<file path="src/rtl/fruit_ctrl_pkg.sv">
`default_nettype none
// ============================================================================
//  Module      : fruit_ctrl_pkg
//  Description : Shared state encoding and helpers for the N-fruit game
//                controller.
//  Revision    : 1.0 - initial release
// ============================================================================
package fruit_ctrl_pkg;

    // Widest fruit vector the popcount helper has to handle
    localparam int c_max_fruits = 8;

    // Game FSM encoding; the raw value is exported on the state port
    typedef enum logic [2:0] {
        ST_IDLE   = 3'd0,
        ST_PLAY   = 3'd1,
        ST_PAUSED = 3'd2,
        ST_OVER   = 3'd3,
        ST_WIN    = 3'd4
    } state_e;

    // Number of set bits in a (zero-padded) fruit vector
    function automatic logic [3:0] popcount(input logic [c_max_fruits-1:0] v);
        logic [3:0] n;
        n = '0;
        for (int i = 0; i < c_max_fruits; i++) begin
            n = n + {3'b000, v[i]};
        end
        return n;
    endfunction

endpackage
`default_nettype wire

</file>
<file path="src/rtl/fruit_chan.sv">
`default_nettype none
// ============================================================================
//  Module      : fruit_chan
//  Description : One fruit channel: active-edge history, cut flag and
//                cut / miss / respawn generation.
//  Revision    : 1.0 - initial release
// ============================================================================
module fruit_chan
    import fruit_ctrl_pkg::*;
(
    input  logic clk,
    input  logic rst_n,
    input  logic i_play,
    input  logic i_start,
    input  logic i_frame_tick,
    input  logic i_active,
    input  logic i_hit,
    output logic o_cut,
    output logic o_miss,
    output logic o_respawn
);

    logic active_q, active_d;
    logic cut_q, cut_d;
    logic respawn_q, respawn_d;
    logic w_rise;
    logic w_fall;

    // Edge detection, event classification and next-state of the channel flags
    always_comb begin
        w_rise = i_active & ~active_q;
        w_fall = ~i_active & active_q;

        // A cut is only possible while the fruit is in flight, so it can
        // never coincide with a falling edge; the guard on o_miss keeps the
        // cut dominant regardless.
        o_cut  = i_play & i_frame_tick & i_active & i_hit & ~cut_q;
        o_miss = i_play & w_fall & ~cut_q & ~o_cut;

        // History tracks every cycle so that leaving pause sees no false edge
        active_d = i_active;

        cut_d = cut_q;
        if (i_play && w_rise) begin
            cut_d = 1'b0;
        end
        if (o_cut) begin
            cut_d = 1'b1;
        end

        respawn_d = i_start | o_cut | o_miss;
    end

    // Channel registers; reset also drops any pending respawn pulse
    always_ff @(posedge clk) begin
        if (!rst_n) begin
            active_q  <= 1'b0;
            cut_q     <= 1'b0;
            respawn_q <= 1'b0;
        end else begin
            active_q  <= active_d;
            cut_q     <= cut_d;
            respawn_q <= respawn_d;
        end
    end

    assign o_respawn = respawn_q;

endmodule
`default_nettype wire

</file>
<file path="src/rtl/fruit_ctrl_n.sv">
`default_nettype none
// ============================================================================
//  Module      : fruit_ctrl_n
//  Description : Game controller for NUM_FRUITS fruits: FSM, saturating
//                score / miss counters and sub-counter based level logic.
//  Revision    : 1.0 - initial release
// ============================================================================
module fruit_ctrl_n
    import fruit_ctrl_pkg::*;
#(
    parameter int NUM_FRUITS = 3,
    parameter int SCORE_W    = 10,
    parameter int MISS_W     = 8,
    parameter int MAX_MISS   = 10,
    parameter int MAX_SCORE  = 999,
    parameter int LEVEL_STEP = 25,
    parameter int NUM_LEVELS = 4,
    parameter int LVL_W      = 2
) (
    input  logic                  ck,
    input  logic                  on,
    input  logic                  frame_tick,
    input  logic                  pause,
    input  logic [NUM_FRUITS-1:0] active,
    input  logic [NUM_FRUITS-1:0] hit,
    output logic [NUM_FRUITS-1:0] respawn,
    output logic [SCORE_W-1:0]    score,
    output logic [MISS_W-1:0]     missed,
    output logic [LVL_W-1:0]      level,
    output logic [2:0]            state,
    output logic                  go,
    output logic                  max
);

    // Sub-counter only ever holds < LEVEL_STEP + NUM_FRUITS < 2*LEVEL_STEP
    localparam int                 c_sub_w       = $clog2(2 * LEVEL_STEP);
    localparam logic [SCORE_W-1:0] c_max_score   = SCORE_W'(MAX_SCORE);
    localparam logic [SCORE_W+3:0] c_max_score_x = (SCORE_W + 4)'(MAX_SCORE);
    localparam logic [MISS_W-1:0]  c_max_miss    = MISS_W'(MAX_MISS);
    localparam logic [MISS_W+3:0]  c_max_miss_x  = (MISS_W + 4)'(MAX_MISS);
    localparam logic [c_sub_w+3:0] c_step_x      = (c_sub_w + 4)'(LEVEL_STEP);
    localparam logic [LVL_W-1:0]   c_top_level   = LVL_W'(NUM_LEVELS - 1);

    state_e               state_q, state_d;
    logic [SCORE_W-1:0]   score_q, score_d;
    logic [MISS_W-1:0]    missed_q, missed_d;
    logic [LVL_W-1:0]     level_q, level_d;
    logic [c_sub_w-1:0]   sub_q, sub_d;

    logic                 w_start;
    logic                 w_play;
    logic [NUM_FRUITS-1:0] w_cut;
    logic [NUM_FRUITS-1:0] w_miss;
    logic [c_max_fruits-1:0] w_cut_pad;
    logic [c_max_fruits-1:0] w_miss_pad;
    logic [3:0]           w_n_cut;
    logic [3:0]           w_n_miss;
    logic [SCORE_W+3:0]   w_score_sum;
    logic [MISS_W+3:0]    w_miss_sum;
    logic [c_sub_w+3:0]   w_sub_sum;

    assign w_play = (state_q == ST_PLAY);

    // Per-fruit channels
    for (genvar gi = 0; gi < NUM_FRUITS; gi++) begin : g_chan
        fruit_chan u_chan (
            .clk          (ck),
            .rst_n        (on),
            .i_play       (w_play),
            .i_start      (w_start),
            .i_frame_tick (frame_tick),
            .i_active     (active[gi]),
            .i_hit        (hit[gi]),
            .o_cut        (w_cut[gi]),
            .o_miss       (w_miss[gi]),
            .o_respawn    (respawn[gi])
        );
    end

    // Game FSM next state; win is checked before loss so it takes priority
    always_comb begin
        state_d = state_q;
        w_start = 1'b0;
        case (state_q)
            ST_IDLE: begin
                if (frame_tick) begin
                    state_d = ST_PLAY;
                    w_start = 1'b1;
                end
            end
            ST_PLAY: begin
                if (score_q == c_max_score) begin
                    state_d = ST_WIN;
                end else if (missed_q == c_max_miss) begin
                    state_d = ST_OVER;
                end else if (pause) begin
                    state_d = ST_PAUSED;
                end
            end
            ST_PAUSED: begin
                if (!pause) begin
                    state_d = ST_PLAY;
                end
            end
            ST_OVER, ST_WIN: begin
                state_d = state_q;
            end
            default: begin
                state_d = ST_IDLE;
            end
        endcase
    end

    // Saturating score / miss counters and level sub-counter
    always_comb begin
        w_cut_pad                   = '0;
        w_cut_pad[NUM_FRUITS-1:0]   = w_cut;
        w_miss_pad                  = '0;
        w_miss_pad[NUM_FRUITS-1:0]  = w_miss;
        w_n_cut                     = popcount(w_cut_pad);
        w_n_miss                    = popcount(w_miss_pad);

        w_score_sum = {4'b0000, score_q} + {{SCORE_W{1'b0}}, w_n_cut};
        w_miss_sum  = {4'b0000, missed_q} + {{MISS_W{1'b0}}, w_n_miss};
        w_sub_sum   = {4'b0000, sub_q} + {{c_sub_w{1'b0}}, w_n_cut};

        score_d  = (w_score_sum >= c_max_score_x) ? c_max_score : SCORE_W'(w_score_sum);
        missed_d = (w_miss_sum >= c_max_miss_x) ? c_max_miss : MISS_W'(w_miss_sum);

        // Subtract instead of dividing; at most one level step per cycle
        level_d = level_q;
        if (w_sub_sum >= c_step_x) begin
            sub_d = c_sub_w'(w_sub_sum - c_step_x);
            if (level_q != c_top_level) begin
                level_d = level_q + LVL_W'(1);
            end
        end else begin
            sub_d = c_sub_w'(w_sub_sum);
        end
    end

    // FSM and counter registers
    always_ff @(posedge ck) begin
        if (!on) begin
            state_q  <= ST_IDLE;
            score_q  <= '0;
            missed_q <= '0;
            level_q  <= '0;
            sub_q    <= '0;
        end else begin
            state_q  <= state_d;
            score_q  <= score_d;
            missed_q <= missed_d;
            level_q  <= level_d;
            sub_q    <= sub_d;
        end
    end

    assign score  = score_q;
    assign missed = missed_q;
    assign level  = level_q;
    assign state  = state_q;
    assign go     = (state_q == ST_OVER) || (state_q == ST_WIN);
    assign max    = (state_q == ST_WIN);

endmodule
`default_nettype wire

</file>
<file path="config.mk">
export PLATFORM = ihp-sg13g2
export DESIGN_NAME = fruit_ctrl_n
export DESIGN_NICKNAME = d
export VERILOG_FILES = /design/src/rtl/fruit_ctrl_pkg.sv /design/src/rtl/fruit_chan.sv /design/src/rtl/fruit_ctrl_n.sv
export SDC_FILE = /design/constraint.sdc
export NUM_CORES = 1
export LEC_CHECK = 0
export ABC_CLOCK_PERIOD_IN_PS = 1900
export BUFFER_PORTS_ARGS = -buffer_cell sg13g2_buf_2
export CAP_MARGIN = 30
export CORE_MARGIN = 35
export CORE_UTILIZATION = 55
export DETAILED_ROUTE_END_ITERATION = 10
export GPL_TIMING_DRIVEN = 0
export PLACE_DENSITY = 0.78
export SLEW_MARGIN = 10
export SYNTH_ARGS = -nofsm -noshare
export SYNTH_HDL_FRONTEND = slang
export SYNTH_SLANG_ARGS = --single-unit
</file>
<file path="constraint.sdc">
create_clock -name ck -period 1.9 [get_ports ck]
set_clock_uncertainty 0.1 [all_clocks]
set_input_delay 0.095 -clock ck [delete_from_list [all_inputs] [get_ports ck]]
set_output_delay 0.095 -clock ck [all_outputs]
set_load 0.02 [all_outputs]
</file>
==> results of run 1 <==
[path summary, 6_finish.rpt]
kind	start	to	slack (ps)	depth (start not counted)
setup / recovery	g_chan[0].u_chan.cut_q	sub_q[1]	70	10
hold / removal	on	missed[0]	30	3
setup reg to reg	g_chan[0].u_chan.cut_q	sub_q[1]	70	10
hold reg to reg	score[9]	score[9]	220	2
[cell type report]
cell class              count  area, µm²  area share [%]
clock buffers               9        131            2.26
repair buffers             79        735            12.7
inverters                  18       98.0            1.70
clock inverters             2       10.9           0.189
tie cells                  42        305            5.28
multi-input cells         237       2460            42.6
flip-flops and latches     38       1870            32.3
plain buffers              15        165            2.86
[state kept, by name, summed over array words and instances (netlist names)]
signal	count
g_chan.u_chan.active_q	3
g_chan.u_chan.cut_q	3
g_chan.u_chan.o_respawn	3
level	2
missed	8
score	10
state	3
sub_q	6
[critical path, cell delays in order (launching register included)]
cell,delay [ps]
dfrbpq_1,190
nand3b_1,130
buf_4,100
buf_2,110
xor2_1,200
xnor2_1,160
and2_1,170
nor3_1,70
a221oi_1,180
nor2b_1,150
mux2_1,160
[cell usage in the layout, fill, tap and decap left out, types with 8 or more instances in the layout]
| cell | n |
|---|---|
| a21oi_1 | 26 |
| and2_1 | 14 |
| inv_1 | 20 |
| buf_2 | 43 |
| nand2b_1 | 9 |
| buf_4 | 20 |
| o21ai_1 | 22 |
| nand2_1 | 22 |
| dfrbpq_1 | 36 |
| nand3_1 | 13 |
| buf_1 | 35 |
| nor2_1 | 28 |
| tiehi | 38 |
| xnor2_1 | 17 |
| a221oi_1 | 8 |
| nor3_1 | 11 |
[metal layers]
metal / share of wire, % / wire [µm] / vias to the layer above
Metal1: - / - / 1328
Metal2: 52 / 5200 / 1092
Metal3: 44 / 4380 / 57
Metal4: 4.2 / 420 / 0
Metal5: 0 / 0 / -
[per-stage QoR]
step / std cells / instance area [µm²]
after floorplan: 350 / 4850
after global placement: 387 / 5180
after detailed placement: 397 / 5260
after CTS: 424 / 5550
after global routing: 440 / 5770
final: 440 / 5770
[cells in the mapped netlist, types with 7 or more instances]
cell type | n | share of area [%]
nand2b_1 | 10 | 2.0
buf_1 | 8 | 1.3
nor2b_1 | 7 | 1.4
nand2_1 | 22 | 3.5
and3_1 | 8 | 2.2
xnor2_1 | 17 | 5.4
dfrbpq_1 | 38 | 41
nor3_1 | 14 | 2.8
inv_1 | 18 | 2.1
o21ai_1 | 22 | 4.4
a21oi_1 | 26 | 5.2
and2_1 | 14 | 2.8
nor2_1 | 28 | 4.5
nand3_1 | 13 | 2.6
a221oi_1 | 8 | 2.5
[power groups by stage]
stage | clock [W] | combinational (W) | sequential (W)
after global routing | 0.000408 | 0.000268 | 0.00112
after floorplan | 0 | 0.000140 | 0.00114
after detailed placement | 0 | 0.000212 | 0.00113
final | 0.000363 | 0.000245 | 0.00112
after global placement | 0 | 0.000203 | 0.00113
after CTS | 0.000377 | 0.000225 | 0.00112
[cells by family (layout without fill, tap and decap cells)]
kind of cell | after synthesis | count (layout) | share of synthesized area (%)
other | 2 | 42 | 0.318
XOR/XNOR | 18 | 18 | 5.73
AND/OR/NAND/NOR | 147 | 147 | 30.4
AO/OA/AOI/OAI | 67 | 67 | 15.0
multiplexers | 5 | 5 | 2.03
flip-flops | 38 | 38 | 40.8
buffers and inverters | 33 | 123 | 5.73
[repair_timing]
| item | CTS | global route |
|---|---|---|
| setup buffers | 13 | 16 |
| hold endpoints to repair | 3 | 0 |
| hold buffers | 3 | 0 |
| pin swaps | 7 | 16 |
| gates resized for setup | 0 | 19 |
| endpoints found under the setup margin | 10 | 18 |
==> results.ini, run 1 <==
[status]
status=finished clean

[timing]
fmax_ghz=0.546
setup_violations=0
slew_headroom_pct=86.4
drv_fanout=0
hold_viol=0
setup_tns_ps=0
fin_crit_sh_pct=96.3
grt_setup_unrepaired=yes
slew_viol_final=0
tightest_slew_ps=341
worst_slack_ps=69.8
period_minus_slack_ps=1830
hold_ws_ps=30.3

[detailed_routing]
remaining_drc_errors=0
antenna_left=0
drt_iter0_markers=160
wl_per_cell_um=22.7
dr.pass1.iters=4
routed_wl_mm=10.0
dr_total_vias=2477
vias_per_cell=5.63

[place]
place_congestion=0.505
post-dp-hpwl_mm=7.60
dp_slack_ps=-126
place.port_buffers=37

[global_routing]
grtUsagemetal3_pct=8.41
grt_pass1_wl_mm=15.2
use_metal2_pct=12.2
metal4_usage_pct=0
busiest_layer=Metal2
track_usage_pct=5.06
grt_start_max_net_pins=9
antenna_found_initial=0
grt_pass1_vias=2449
grt_overflow=0

[power]
power.total_w=0.00173
internal_power_w=0.00139
p_switching_w=0.000338
p_clk_share_pct=21.0
switching_share_pct=19.6
seq_power_share_pct=64.8
vdd_ir_drop_max_mv=3.00
power_leakage_nw=159
combPwrFrac_pct=14.2
pwr_density_cell_nw_per_um2=299

[clock_tree]
h-tree-depth=3
insertion_delay_ps=220
clock_sinks=38
cts_buffer_depth=2
cts_tree=done
clk_pin_slew_worst_paths_ps=40
ctsRootBufferMaster=buf_4
cts_buffers=9

[floorplan]
core_area_um2=7890
dieHeight_um=161
dieArea_um2=25900
ios=38
rows=23
fp.dieW_um=161
initial_utilization_pct=57.8
nWellTaps=0

[synthesis]
ys_seq_elements=38
ys_types=36
ys_seq_area_share_pct=40.8
synth.avg_cell_area_um2=14.7
ys_warn_count=1
syn_inst=310
yosys_most_used_dff=dfrbpq_1
syn_area_um2=4560

[final_layout]
syn2layout_area_growth_pct=26.6
final_nets=450
fin_util_pct=73.1
diodes=0
drive_above_1_share_pct=18.6
nFillCells=400

[run]
maxCapViolations=0

[worst_setup_path]
cp-start-kind=flop
worstPathMaxFanout=8
crit_path_end_kind=flop
critical_path_class=reg2reg
required_ps=1910
crit_arrival_ps=1840

[worst_hold_path]
min_path_type=in2reg

(Power assumes the default switching activity.)
==> run 2: changes to the inputs <==
--- a/config.mk
+++ b/config.mk
@@ -16,4 +16,5 @@
 export SLEW_MARGIN = 10
 export SYNTH_ARGS = -nofsm -noshare
 export SYNTH_HDL_FRONTEND = slang
+export SYNTH_HIERARCHICAL = 1
 export SYNTH_SLANG_ARGS = --single-unit
==> results.ini, run 2 <==
[status]
status=complete, but fails checks
failed_checks=negative setup slack

[synthesis]
syn_inst=296  ; -4.5%
synth.avg_cell_area_um2=14.6  ; -0.52%
ys_seq_elements=38  ; unchanged
yosys_most_used_dff=dfrbpq_1
yosys.cell_count.top_type=dfrbpq_1
synth_area_leaders=dfrbpq_1 43%, o21ai_1 5.9%, a21oi_1 5.2%
ys_warn_count=6  ; +5
yosys.area.top_type=dfrbpq_1
ys_types=33  ; -8.3%
ys_top_cells_by_count=38 x dfrbpq_1, 28 x o21ai_1, 25 x a21oi_1
synth_top_area_share_pct=43.0  ; +2.2 points
ys_seq_area_share_pct=43.0  ; +2.2 points
syn_area_um2=4330  ; -5.0%

[worst_setup_path]
required_ps=1910  ; about the same
rrSetupSlack_ps=-460  ; -530 ps
cp-start-kind=flop
crit_path_end_kind=flop
worstPathMaxFanout=8  ; unchanged
crit_arrival_ps=2370  ; +530 ps
critical_path_class=reg2reg

[final_layout]
ff_latch_area_um2=1870  ; about the same
final_common_cell=buf_1
drive_above_1_share_pct=24.3  ; +5.7 points
nFillCells=253  ; -37%
final_nets=503  ; +12%
final_cell_area_um2=6420  ; +11%
multi_input_area_um2=2400  ; -2.2%
syn2layout_area_growth_pct=48.2
diodes=0  ; unchanged
largest_reg_flops=10  ; unchanged
final_cell_mix=93 x buf_1, 50 x buf_2, 38 x tiehi

[clock_tree]
cts_buffers=9  ; unchanged
insertion_delay_ps=230  ; about the same
cts_tree=done
clk_pin_slew_worst_paths_ps=50  ; about the same
h-tree-depth=3  ; unchanged
clock_sinks=38  ; unchanged
ctsRootBufferMaster=buf_4
cts_buffer_depth=2  ; unchanged

[global_routing]
grt_overflow=0  ; unchanged
grt_pass1_vias=2792  ; +14%
track_usage_pct=6.42  ; +1.4 points
grt_start_max_net_pins=9  ; unchanged
grt_pass1_wl_mm=18.9  ; +25%
antenna_found_initial=0  ; unchanged

[power]
switching_share_pct=21.7  ; +2.1 points
p_clk_share_pct=21.9  ; +0.9 points
vdd_ir_drop_max_mv=4.93  ; +64%
combPwrFrac_pct=18.6  ; +4.4 points
internal_power_w=0.00149  ; +7.1%
power_leakage_nw=111  ; -30%
seq_power_share_pct=59.5  ; -5.3 points
power.total_w=0.00190  ; +10%
pwr_density_cell_nw_per_um2=296  ; -1.1%
p_switching_w=0.000412  ; +22%

[timing]
slew_headroom_pct=80.9  ; -5.5 points
slew_viol_final=0  ; unchanged
fmax_ghz=0.424  ; -22%
drv_fanout=0  ; unchanged
hold_viol=0  ; unchanged
worst_slack_ps=-459  ; -528 ps
tightest_slew_ps=479  ; +138 ps
period_minus_slack_ps=2360  ; +528 ps
grt_setup_unrepaired=yes
setup_tns_ps=-5600  ; -5600 ps
setup_violations=19  ; +19
fin_crit_sh_pct=124  ; +28 points

[detailed_routing]
remaining_drc_errors=0  ; unchanged
drt_iter0_markers=329  ; +110%
routed_wl_mm=12.9  ; +29%
vias_per_cell=6.16  ; +9.4%
dr.pass1.iters=5  ; +1
dr_total_vias=3067  ; +24%
wl_per_cell_um=26.0  ; +14%
antenna_left=0  ; unchanged

[floorplan]
initial_utilization_pct=58.9  ; +1.2 points
ios=38  ; unchanged
dieArea_um2=25200  ; -2.8%
fp.dieW_um=159  ; -1.4%
dieHeight_um=159  ; -1.4%
rows=22  ; -4.3%
nWellTaps=0  ; unchanged
core_area_um2=7340  ; -6.9%

[worst_hold_path]
min_path_type=in2reg

[place]
place_congestion=0.490  ; -2.9%
post-dp-hpwl_mm=7.03  ; -7.4%
place.port_buffers=37  ; unchanged
dp_slack_ps=-697  ; -571 ps
postPlaceCellArea_um2=5070  ; -3.5%

[run]
maxCapViolations=0  ; unchanged

## run 2: cell count changes in the layout (fill, tap and decap cells not counted), moves of 8 or more
cell	change
a21oi_2	+8
xor2_1	+8
buf_4	-8
a21oi_1	-9
buf_1	+58
nor2_1	-12
## run 2: per-stage QoR
stage	instances	utilization, %	hold WS, ps
6_report	498	87.4	36.9
4_1_cts	497	85.5	10.9
5_1_grt	498	87.4	22.1
3_5_place_dp	381	69.1	173
3_3_place_gp	370	68.0	168
2_1_floorplan	333	-	76.7
## run 2: worst max-delay path, stage by stage, from the launching register on
cell      delay, ps
dfrbpq_2        210
inv_4            30
nor3_2          100
buf_2           120
nor2b_2         120
nor2b_2         150
buf_8           100
buf_4           110
xor2_1          180
nand2_2         110
a21oi_2         110
or3_1           110
and3_2          180
nand3_1         110
a221oi_1        190
mux2_1          190
## run 2: power groups by stage
stage          clock, W  combinational (W)  sequential (W)
3_3_place_gp          0           0.000218         0.00115
4_1_cts        0.000415           0.000320         0.00113
3_5_place_dp          0           0.000229         0.00115
5_1_grt        0.000458           0.000376         0.00113
6_report       0.000416           0.000353         0.00113
2_1_floorplan         0           0.000149         0.00116
## run 2: cells by family (layout without fill, tap and decap cells)
group,Yosys count,in the layout,share of synthesized area [%]
buf+inv,29,194,4.78
compound gates,68,68,15.4
xor+xnor,21,21,7.04
other cells,5,42,0.838
mux,3,3,1.26
simple gates,132,132,27.7
flops,38,38,43.0
## run 2: area by class of cell
class | instances | share of cell area (%)
plain buffers | 9 | 2.52
clock buffers | 14 | 2.60
clock inverters | 2 | 0.170
inverters | 19 | 1.70
multi-input cells | 224 | 37.5
flip-flops and latches | 38 | 29.1
tie cells | 42 | 4.75
repair buffers | 150 | 21.7
## run 2: timing repair
action / CTS / global route
hold buffers: 7 / 0
pin swaps: 32 / 28
setup buffers: 110 / 26
resized for setup: 37 / 25
endpoints found under the hold margin: 8 / 0
endpoints found under the setup margin: 18 / 26
## run 2: worst paths after layout
path                     startpoint                     end  cells after the start
min                           pause                state[0]                      4
min reg2reg  g_chan[0].u_chan/cut_q  g_chan[0].u_chan/cut_q                      2
max                        state[0]                sub_q[1]                     15
max reg2reg                state[0]                sub_q[1]                     15
## run 2: routing by layer
metal	vias up	wire [µm]	GRT usage, %
Metal1	1406	-	-
Metal2	1413	6820	18.4
Metal3	244	4730	8.04
Metal4	4	1350	0.443
Metal5	-	13	0
==> run 3: changes to the inputs <==
--- a/config.mk
+++ b/config.mk
@@ -11,7 +11,6 @@
 export CORE_MARGIN = 35
 export CORE_UTILIZATION = 55
 export DETAILED_ROUTE_END_ITERATION = 10
-export GPL_TIMING_DRIVEN = 0
 export PLACE_DENSITY = 0.78
 export SLEW_MARGIN = 10
 export SYNTH_ARGS = -nofsm -noshare
==> results.ini, run 3 (synthesis results as in run 2) <==
[global_routing]
antenna_found_initial=0  ; unchanged
grt_start_max_net_pins=9  ; unchanged
grt_pass1_vias=2382  ; -15%
grt_pass1_wl_mm=14.6  ; -23%
grt_overflow=0  ; unchanged
track_usage_pct=4.89  ; -1.5 points

[worst_setup_path]
worstPathMaxFanout=5  ; -3
required_ps=1910  ; about the same
worst-path-buf-inv=3  ; -1
critPathSlowestCell=or4_1
cp-start-kind=flop
crit_family=simple AND/OR/NAND/NOR gates
worstPathCellList=inv_2, nor3_2, nor2b_2, nor2b_2, buf_2, buf_1, a21oi_1, nor2_1, a221oi_1, or4_1, and3_2, and2_1, a221oi_1, mux2_1
crit_path_end_kind=flop
slowest_delay_ps=240  ; +30 ps
crit_arrival_ps=2100  ; -270 ps
critical_path_class=reg2reg

[worst_hold_path]
min_path_type=in2reg

[power]
p_switching_w=0.000356  ; -13%
internal_power_w=0.00145  ; -2.6%
power_leakage_nw=124  ; +12%
pwr_density_cell_nw_per_um2=305  ; +3.0%
seq_power_share_pct=62.7  ; +3.2 points
switching_share_pct=19.7  ; -1.9 points
combPwrFrac_pct=15.4  ; -3.2 points
p_clk_share_pct=21.9  ; about the same
vdd_ir_drop_max_mv=3.73  ; -24%
power.total_w=0.00180  ; -5.0%

[floorplan]
dieArea_um2=25200  ; unchanged
fp.dieW_um=159  ; unchanged
dieHeight_um=159  ; unchanged
nWellTaps=0  ; unchanged
ios=38  ; unchanged
core_area_um2=7340  ; unchanged
initial_utilization_pct=58.9  ; unchanged
rows=22  ; unchanged

[timing]
slew_headroom_pct=84.0  ; +3.0 points
tightest_slew_ps=402  ; -76.2 ps
fin_crit_sh_pct=110  ; -14 points
hold_viol=0  ; unchanged
grt_setup_unrepaired=yes
hold_ws_ps=11.3  ; -25.6 ps
setup_tns_ps=-1250  ; +4350 ps
period_minus_slack_ps=2090  ; -269 ps
setup_violations=14  ; -5
worst_slack_ps=-189  ; +269 ps
drv_fanout=0  ; unchanged
slew_viol_final=0  ; unchanged
fmax_ghz=0.479  ; +13%

[status]
failed_checks=negative setup slack
status=complete, but fails checks

[place]
place.port_buffers=37  ; unchanged
place_congestion=0.496  ; +1.1%
post-dp-hpwl_mm=6.86  ; -2.5%
dp.cells=416  ; +9.2%

[detailed_routing]
routed_wl_mm=9.65  ; -25%
remaining_drc_errors=0  ; unchanged
wl_per_cell_um=20.6  ; -21%
drt_iter0_markers=234  ; -29%
dr_total_vias=2521  ; -18%
vias_per_cell=5.38  ; -13%
antenna_left=0  ; unchanged
dr.pass1.iters=4  ; -1

[run]
maxCapViolations=0  ; unchanged

[final_layout]
largest_reg_flops=10  ; unchanged
final_cell_mix=78 x buf_1, 52 x buf_2, 38 x tiehi
drive_above_1_share_pct=21.5  ; -2.8 points
diodes=0  ; unchanged
syn2layout_area_growth_pct=36.8
final_common_cell=buf_1
final_cells=469  ; -5.8%
final_nets=474  ; -5.8%

[clock_tree]
insertion_delay_ps=230  ; about the same
cts_buffer_depth=2  ; unchanged
h-tree-depth=3  ; unchanged
clk_pin_slew_worst_paths_ps=50  ; about the same
clock_sinks=38  ; unchanged
cts_buffers=9  ; unchanged
cts_tree=done
ctsRootBufferMaster=buf_4

==> run 3: changes by cell type in the layout (fill, tap and decap cells not counted), sizes merged <==
cell / change
buf: -25
dlygate4sd3: -4
==> run 3: path summary, 6_finish.rpt <==
check,startpoint,endpoint,slack [ps],depth (start not counted)
max,state[0],sub_q[1],-190,14
min,on,missed[3],10,3
max reg2reg,state[0],sub_q[1],-190,14
min reg2reg,level[1],level[1],210,2
==> run 3: worst reg2reg max path: cells and delay by family, from the launching register on <==
kind            cells  stage delay (ps)
simple gates        7              960
compound gates      3              320
mux                 1              190
buf+inv             3              210
flops               1              190
==> run 3: layout make-up <==
cell class	count	area, µm²
repair buffers	130	1100
flip-flops and latches	38	1870
clock inverters	2	10.9
tie cells	42	305
inverters	19	105
multi-input cells	224	2370
clock buffers	14	167
fillers	316	1420
==> run 3: per-layer routing <==
metal   up-vias  global-route usage (%)  wire, µm
Metal3       91                    6.73      3750
Metal4        0                       0       499
Metal5        -                       0         0
Metal2     1087                    13.6      5390
Metal1     1343                       -         -
==> run 3: power by group through the flow <==
stage	clock (W)	sequential, W	combinational [W]
after global placement	0	0.00114	0.000239
after global routing	0.000446	0.00113	0.000304
after CTS	0.000407	0.00113	0.000272
after floorplan	0	0.00116	0.000149
after detailed placement	0	0.00115	0.000244
final	0.000395	0.00113	0.000278
==> run 3: what timing repair did <==
| item | CTS | global route |
|---|---|---|
| endpoints found under the hold margin | 3 | 0 |
| gates cloned | 0 | 0 |
| setup buffers | 27 | 15 |
| pin swaps | 19 | 23 |
| setup endpoints to repair | 15 | 19 |
| resized for setup | 19 | 16 |
| hold buffers | 3 | 0 |
==> run 3: per-stage QoR <==
step	setup WS [ps]	instance area [µm²]	utilization (%)
4_1_cts	-111	5800	78.9
6_report	-189	5920	80.6
5_1_grt	-304	5920	80.6
3_5_place_dp	-154	5280	71.9
2_1_floorplan	-202	4660	-
3_3_place_gp	-64.5	5280	71.9
